## src/rtl/mem_arbiter.sv

```systemverilog
// mem_arbiter: shares one ram port between the icache and the dcache.
// The dcache normally wins; a starvation counter forces an icache grant
// after STARVE_MAX back-to-back dcache grants while the icache waits.
// Ram strobes are driven only from a registered grant, never straight
// from the requests, so a request reaches the ram one cycle later at best.
module mem_arbiter #(
   parameter int STARVE_MAX = 4,
   parameter int BURST_MAX  = 2
) (
   input  logic        CLK,
   input  logic        nRST,
   // icache side
   input  logic        iREN,
   input  logic [31:0] iaddr,
   output logic        iwait,
   output logic [31:0] iload,
   // dcache side
   input  logic        dREN,
   input  logic        dWEN,
   input  logic [31:0] daddr,
   input  logic [31:0] dstore,
   output logic        dwait,
   output logic [31:0] dload,
   // ram side
   output logic        ramREN,
   output logic        ramWEN,
   output logic [31:0] ramaddr,
   output logic [31:0] ramstore,
   input  logic [31:0] ramload,
   input  logic [1:0]  ramstate
);

   localparam logic [1:0] IDLE    = 2'd0;
   localparam logic [1:0] GRANT_I = 2'd1;
   localparam logic [1:0] GRANT_D = 2'd2;

   localparam logic [1:0] RAM_ACCESS = 2'd2;

   localparam logic [2:0] STARVE_LIM = 3'(STARVE_MAX);
   // word_cnt value at which the completing ACCESS ends the burst
   localparam logic [1:0] BURST_LAST = 2'(BURST_MAX - 1);

   logic [1:0] state_q, state_d;
   logic [2:0] starve_cnt_q, starve_cnt_d;
   logic [1:0] word_cnt_q, word_cnt_d;

   logic       acc;
   logic       d_req;
   logic       i_starved;

   assign acc       = (ramstate == RAM_ACCESS);
   assign d_req     = dREN | dWEN;
   assign i_starved = iREN && (starve_cnt_q == STARVE_LIM);

   // Next grant, burst word count and icache starvation count.
   always_comb begin
      state_d      = state_q;
      starve_cnt_d = starve_cnt_q;
      word_cnt_d   = word_cnt_q;
      case (state_q)
         IDLE: begin
            if (d_req && !i_starved) begin
               state_d    = GRANT_D;
               word_cnt_d = 2'd0;
               // i_starved is false here, so the count is below its limit
               if (iREN) starve_cnt_d = starve_cnt_q + 3'd1;
               else      starve_cnt_d = 3'd0;
            end else if (iREN) begin
               state_d      = GRANT_I;
               starve_cnt_d = 3'd0;
            end else begin
               starve_cnt_d = 3'd0;
            end
         end
         GRANT_I: begin
            if (acc || !iREN) state_d = IDLE;
         end
         GRANT_D: begin
            if (acc) word_cnt_d = word_cnt_q + 2'd1;
            if (!d_req)                           state_d = IDLE;
            else if (acc && word_cnt_q == BURST_LAST) state_d = IDLE;
         end
         default: state_d = IDLE;
      endcase
   end

   // Grant state and counters; reset abandons any transaction in flight.
   always_ff @(posedge CLK or negedge nRST) begin
      if (!nRST) begin
         state_q      <= IDLE;
         starve_cnt_q <= 3'd0;
         word_cnt_q   <= 2'd0;
      end else begin
         state_q      <= state_d;
         starve_cnt_q <= starve_cnt_d;
         word_cnt_q   <= word_cnt_d;
      end
   end

   // Ram port mux and stall signals; addresses are forwarded live, not latched.
   always_comb begin
      ramREN   = 1'b0;
      ramWEN   = 1'b0;
      ramaddr  = 32'd0;
      ramstore = 32'd0;
      iwait    = 1'b1;
      dwait    = 1'b1;
      case (state_q)
         GRANT_I: begin
            ramREN  = iREN;
            ramaddr = iaddr;
            iwait   = ~acc;
         end
         GRANT_D: begin
            ramREN   = dREN;
            ramWEN   = dWEN;
            ramaddr  = daddr;
            ramstore = dstore;
            dwait    = ~acc;
         end
         default: ;
      endcase
   end

   // Read data goes to both caches; the wait lines tell who owns it.
   assign iload = ramload;
   assign dload = ramload;

endmodule

```

## config.mk

```make
export PLATFORM = asap7
export DESIGN_NAME = mem_arbiter
export DESIGN_NICKNAME = d
export VERILOG_FILES = /design/src/rtl/mem_arbiter.sv
export SDC_FILE = /design/constraint.sdc
export NUM_CORES = 1
export LEC_CHECK = 0
export ABC_AREA = 1
export BUFFER_PORTS_ARGS = -buffer_cell BUFx2_ASAP7_75t_R
export CAP_MARGIN = 20
export CORE_MARGIN = 1.2
export CORE_UTILIZATION = 34
export CORNER = BC
export CTS_CLUSTER_DIAMETER = 30
export DETAILED_ROUTE_END_ITERATION = 6
export PLACE_DENSITY = 0.95
export SLEW_MARGIN = 20
export SYNTH_ARGS = -nofsm -noshare
export SYNTH_HDL_FRONTEND = slang
export SYNTH_SLANG_ARGS = --single-unit
```

## constraint.sdc

```tcl
# times in ps, capacitances in fF
create_clock -name CLK -period 410 [get_ports CLK]
set_clock_uncertainty 10 [all_clocks]
set_input_delay 82 -clock CLK [delete_from_list [all_inputs] [get_ports CLK]]
set_output_delay 82 -clock CLK [all_outputs]
set_load 1 [all_outputs]
```

==> metrics.yaml, run 1 <==
run_status:
  status: "finished clean"
floorplanning:
  die_x_um: 10.40
  core-area_sq_um: 62.15
  row_count: 29
  die_h_um: 10.40
  die_area_sq_um: 108.2
  ioPinCount: 267
  initial_core_util: 0.3502
global_route:
  grt_pass1_wl_um: 1086
  grt_max_degree: 37
  grt_use_total: 0.07544
  gr-total-overflow: 0
  grt_pass1_vias: 2215
clock_tree:
  clock_path_buffers: 2
  htree_levels: 1
  clk_pin_slew_ps: 12
  root_buffer: "BUFx2"
  cts.sinks: 7
  cts-resized-gates: 0
  insertion_delay_ps: 27
  cts_setup_buffers: 0
  cts_hold_buf: 0
  cts_tree: "built"
  cts_buffers: 3
timing:
  rsz0062_at_grt: "false"
  setup_viol: 0
  fin_crit_ps: 329.1
  slew_headroom: 0.7334
  fin_crit_sh: 0.8027
  finalHoldViolations: 0
  setup-tns-final_ps: 0
  max_freq_mhz: 3038
  worst-slew-pin-transition_ps: 85.30
  drv_slew: 0
yosys:
  syn-cell-area_sq_um: 21.77
  syn_avg_cell_area_sq_um: 0.1027
  ys_seq_area_frac: 0.1219
  synth_warnings: 1
  synth_seq_cells: 7
  syn_inst: 212
  synth_cell_types: 23
power_and_ir_drop:
  ir_drop_mv: 3.594
  leakage_uw: 0.01695
  finalPower_uw: 455.3
  power_density_nw_per_um2: 14870
worst_setup_path:
  endpoint_kind: "output pin"
  crit_path_max_fanout: 36
  critPathArrivalTime_ps: 237
  r2r_end: "state_q[1]"
  crit_start: "state_q[1]"
  worstPathRequired_ps: 318
  crit_type: "reg -> out"
  critPathLaunchType: "flop"
  ff2ff_path_depth: 6
  regToRegStartpoint: "state_q[1]"
  rrSetupSlack_ps: 184
route:
  wire_per_inst_um: 1.962
  drt-total-wl_um: 730
  routed_via_density: 6.180
  drc: 0
  dr.pass1.iters: 2
  vias: 2299
  drtAntennaViolNets: 0
  drt_iter0_drc: 44
placed_design:
  gp_congestion: 0.5223
  dp_hpwl_um: 636.8
  io_buffers: 170
layout:
  fillers: 325
  n_antenna_cell: 0
  syn_to_final_growth_pct: 40.66
  drive_above_1_share: 0.6210
  layout.nets: 450
worst_hold_path:
  min-delay-path-class: "reg -> reg"
  hold_depth: 1
  hp-start: "word_cnt_q[0]"
  whs_endpoint: "word_cnt_q[0]"
job:
  maxCapViolCount: 0
## critical path, stage by stage, from the launching register on
cell and delay (ps):
DFFASRHQNx1 63, INVx3 41, NOR2x2 45, AO22x1 35, BUFx2 15
## placed cells by master (no fill, tap or decap), types with 2 or more instances in the layout
master       netlist  routed
OA21x2             3       3
INVx1              8       8
AND2x2             2       2
NAND2x2            5       5
OR4x1              2       2
INVx2              3       3
NAND3x1            3       3
DFFASRHQNx1        7       7
NAND2x1            8       8
NOR2x1             9       9
AND3x1            34      34
AO22x1            32      32
NOR2x2             2       2
BUFx2             76     173
AOI21x1            2       2
XOR2x2             2       2
OAI21x1            7       7
TIEHIx1            1       7
INVx3              2       2
## report_power, final
part / leakage [uW] / switching [uW] / internal, uW
clock network: 0.000359 / 9.73 / 26.0
logic: 0.0158 / 175 / 189
registers: 0.000762 / 17.5 / 38.0
total: 0.0170 / 202 / 253
## registers in the layout (all words and copies together) (netlist names)
name / cells
word_cnt_q: 2
starve_cnt_q: 3
state_q: 2
## Yosys cell counts, drive strengths merged
cell type	number	share of area
DFFASRHQN	7	0.12
BUF	79	0.28
AND3	34	0.14
AOI21	2	0.011
NAND2	13	0.066
XOR2	2	0.015
OA21	3	0.014
INV	14	0.038
TIEHI	1	0.0020
OR4	2	0.0094
NAND3	3	0.022
OAI21	7	0.038
AO22	32	0.19
NOR2	11	0.050
AND2	2	0.0080
## cell type report
class | instances | area (sq um) | area share
Timing Repair Buffer | 171 | 12.48 | 0.4076
Tie cell | 7 | 0.3062 | 0.01000
Inverter | 14 | 0.8165 | 0.02667
Sequential cell | 7 | 2.654 | 0.08667
Clock buffer | 4 | 0.4520 | 0.01476
Multi-Input combinational cell | 111 | 12.22 | 0.3990
Tap cell | 58 | 1.691 | 0.05524
## cell families (layout without fill, tap and decap cells)
logic type             after synthesis  in the layout  share of synthesized area
buffers and inverters               93            189                     0.3148
AO/OA/AOI/OAI                       44             44                     0.2552
flip-flops                           7              7                     0.1219
AND/OR/NAND/NOR                     65             65                     0.2914
other                                1              7                   0.002009
XOR/XNOR                             2              2                    0.01474
## how the worst max path moves through the flow
stage / end / depth (start not counted)
after global placement: ramaddr[3] / 4
final: ramaddr[12] / 4
after detailed placement: ramaddr[9] / 4
after floorplan: dwait / 4
after global routing: ramaddr[12] / 4
after CTS: ramaddr[9] / 4
## stage by stage
step / hold WS (ps) / instances / utilization / cell area, sq um / worst slack (ps)
finish: 28.39 / 372 / 0.4926 / 30.62 / 80.87
global route: 29.44 / 372 / 0.4926 / 30.62 / 71.72
CTS: 28.49 / 372 / 0.4926 / 30.62 / 83.46
detailed placement: 28.38 / 368 / 0.4853 / 30.17 / 114.2
global placement: 27.55 / 368 / 0.4853 / 30.17 / 119.0
floorplan: 26.87 / 218 / - / 22.03 / 188.6
## layer usage
metal | wire length, um | global-route usage | up-vias | share of wire
M2 | 220 | 0.1433 | 1027 | 0.30
M5 | 109 | 0.05797 | 44 | 0.15
M7 | 0 | 0 | - | 0
M4 | 82 | 0.02831 | 159 | 0.11
M1 | - | - | 855 | -
M6 | 19 | 0.02174 | 0 | 0.026
M3 | 298 | 0.1319 | 214 | 0.41
No activity file was read; power rests on OpenSTA's default activity.
==> run 2: changes to the inputs <==
--- a/config.mk
+++ b/config.mk
@@ -5,15 +5,15 @@
 export SDC_FILE = /design/constraint.sdc
 export NUM_CORES = 1
 export LEC_CHECK = 0
-export ABC_AREA = 1
+export ABC_AREA = 0
 export BUFFER_PORTS_ARGS = -buffer_cell BUFx2_ASAP7_75t_R
 export CAP_MARGIN = 20
 export CORE_MARGIN = 1.2
-export CORE_UTILIZATION = 34
+export CORE_UTILIZATION = 27
 export CORNER = BC
 export CTS_CLUSTER_DIAMETER = 30
 export DETAILED_ROUTE_END_ITERATION = 6
-export PLACE_DENSITY = 0.95
+export PLACE_DENSITY = 0.88
 export SLEW_MARGIN = 20
 export SYNTH_ARGS = -nofsm -noshare
 export SYNTH_HDL_FRONTEND = slang
==> constraint.sdc (replaced) <==
# times in ps, capacitances in fF
create_clock -name CLK -period 273 [get_ports CLK]
set_clock_uncertainty 10 [all_clocks]
set_input_delay 54.6 -clock CLK [delete_from_list [all_inputs] [get_ports CLK]]
set_output_delay 54.6 -clock CLK [all_outputs]
set_load 1 [all_outputs]
==> run 2 against run 1 <==
Compared with the run above: combinational power increased by 17%; sequential power increased by 25%; largest cell class unchanged; non-clock buffer count increased by 1; critical path type unchanged; synthesized area decreased by 12%.
==> metrics.yaml, run 2 <==
worst_setup_path:
  crit_top_cell: "INVx4"
  worstPathRequired_ps: 208  # -110 ps
  critPathLaunchType: "flop"
  ff2ff_path_depth: 6  # unchanged
  cpPeakStageDelay_ps: 57  # -6 ps
  critPathArrivalTime_ps: 192  # -45 ps
  regToRegStartpoint: "state_q[1]"
  rrSetupSlack_ps: 61  # -122 ps
  crit_path_max_fanout: 35  # -2.8%
  crit_family: "buffers and inverters"
  endpoint_kind: "output pin"
  cp_slowest_cell: "DFFASRHQNx1"
  crit_buf_inv: 4  # +2
  crit_type: "reg -> out"
  r2r_end: "word_cnt_q[1]"
  worstPathCellList: "INVx4, BUFx3, AND4x2, INVx4, BUFx2"
route:
  dr.pass1.iters: 2  # unchanged
  vias: 2258  # -1.8%
  wire_per_inst_um: 2.123  # +8.2%
  routed_via_density: 6.307  # +2.1%
  drt_iter0_drc: 42  # -4.5%
  drtAntennaViolNets: 0  # unchanged
  drc: 0  # unchanged
  drt-total-wl_um: 760  # +4.1%
layout:
  layout_common_cells: "BUFx2, AND3x1, AO22x1, INVx1"
  syn_to_final_growth_pct: 48.40
  utilization: 0.4187  # -0.07390
  layout.nets: 434  # -3.6%
  fillers: 368  # +13%
  largest_register_ffs: 3  # unchanged
  n_antenna_cell: 0  # unchanged
  register_area_sq_um: 2.654  # unchanged
  drive_above_1_share: 0.6376  # +0.01656
  multi_input_area_sq_um: 10.21  # -16%
  final-instance-count-excl-fill: 358  # -3.8%
  layout_commonest_cell: "BUFx2"
  regMostFlops: "starve_cnt_q"
  top_regs: "starve_cnt_q: 3 flops, state_q: 2 flops, word_cnt_q: 2 flops"
timing:
  setup_viol: 0  # unchanged
  fin_crit_ps: 256.8
  fin_crit_sh: 0.9407
  worst-slew-pin-transition_ps: 74.38  # -10.92 ps
  setup-tns-final_ps: 0  # unchanged
  max_freq_mhz: 3894
  setup_ws_ps: 16.20  # -64.68 ps
  slew_headroom: 0.7676  # +0.03414
  drv_slew: 0  # unchanged
  finalHoldViolations: 0  # unchanged
  rsz0062_at_grt: "false"
floorplanning:
  ioPinCount: 267  # unchanged
  row_count: 30  # +3.4%
  core-area_sq_um: 67.80  # +9.1%
  die_x_um: 10.82  # +4.0%
  die_h_um: 10.82  # +4.0%
  die_area_sq_um: 117.0  # +8.2%
  initial_core_util: 0.2822  # -0.06807
global_route:
  gr-total-overflow: 0  # unchanged
  grt_use_total: 0.07174  # -0.003700
  grt_pass1_wl_um: 1071  # -1.4%
  grt_pass1_vias: 2094  # -5.5%
  grt_max_degree: 39  # +5.4%
yosys:
  async_flop_share: 1.000  # unchanged
  synth_seq_cells: 7  # unchanged
  synthMostInstantiatedCell: "BUFx2"
  syn-cell-area_sq_um: 19.13  # -12%
  syn_avg_cell_area_sq_um: 0.09911  # -3.5%
  synth.top_cells.by_area: "BUFx2, AO22x1, AND3x1"
  synth_warnings: 1  # unchanged
  synth_commonest_cells: "BUFx2, AND3x1, AO22x1"
  yosysTopAreaCell: "BUFx2"
  syn_inst: 193  # -9.0%
  ys_seq_area_frac: 0.1387  # +0.01682
  ys.flop_type: "DFFASRHQNx1"
  synth_top_area_share: 0.2934  # +0.03892
  synth_cell_types: 18  # -22%
clock_tree:
  insertion_delay_ps: 27  # about the same
  cts_tree: "built"
  clock_path_buffers: 2  # unchanged
  cts-resized-gates: 0  # unchanged
  cts.sinks: 7  # unchanged
  clk_pin_slew_ps: 11  # about the same
  root_buffer: "BUFx2"
  cts_hold_buf: 0  # unchanged
  cts_buffers: 3  # unchanged
  htree_levels: 1  # unchanged
  cts_setup_buffers: 0  # unchanged
placed_design:
  gp_congestion: 0.5584  # +6.9%
  io_buffers: 170  # unchanged
  dp_hpwl_um: 661.5  # +3.9%
  placed_cells: 354  # -3.8%
  preCtsSetupSlack_ps: 49.22  # -64.97 ps
power_and_ir_drop:
  leakage_uw: 0.01530  # -9.8%
  ir_drop_mv: 3.856  # +7.3%
  power_density_nw_per_um2: 18630  # +25%
job:
  maxCapViolCount: 0  # unchanged
worst_hold_path:
  min-delay-path-class: "in -> async"
run_status:
  status: "finished clean"
## run 2: cell count changes after synthesis, sizes merged, moves of 4 or more
cell   change
AND2       +4
AO32       +6
NAND2     -11
NOR2      -11
OAI21      -7
## run 2: cells by family after synthesis
kind of cell	share of synthesized area
other cells	0.002287
buf+inv	0.3255
xor+xnor	0.008384
compound gates	0.2942
simple gates	0.2309
flops	0.1387
## run 2: worst max path at each step
stage | from | endpoint | cells after the start
floorplan | state_q[1] | ramaddr[0] | 4
global placement | state_q[1] | dwait | 5
detailed placement | state_q[1] | dwait | 5
CTS | state_q[1] | dwait | 5
global route | state_q[1] | dwait | 5
finish | state_q[1] | dwait | 5
## run 2: area by class of cell
type                            instances  area share
Clock buffer                            4     0.01027
Inverter                               12     0.02157
Multi-Input combinational cell         96      0.3595
Sequential cell                         7     0.09348
Tap cell                               60     0.06163
Tie cell                                7     0.01079
Timing Repair Buffer                  172      0.4427
## run 2: routing by layer
| layer | global-route usage | vias up | wire (um) |
|---|---|---|---|
| M5 | 0.04888 | 39 | 102 |
| M1 | - | 826 | - |
| M3 | 0.1239 | 223 | 291 |
| M7 | 0 | - | 0 |
| M4 | 0.03331 | 163 | 131 |
| M2 | 0.1385 | 1007 | 217 |
| M6 | 0.01864 | 0 | 17 |
## run 2: through the flow
stage               cell area, sq um  hold slack [ps]  power, uW
CTS                            28.39            12.67      533.1
global route                   28.39            11.98      554.0
floorplan                      19.39            27.70      345.9
global placement               28.10            42.83      494.0
detailed placement             28.10            43.02      499.3
finish                         28.39            12.93      528.8
## run 2: where the power goes
part | internal (uW) | switching, uW | total [uW]
clock network | 19.3 | 13.6 | 32.8
logic | 240 | 186 | 426
registers | 52.3 | 17.3 | 69.6
total | 312 | 217 | 529
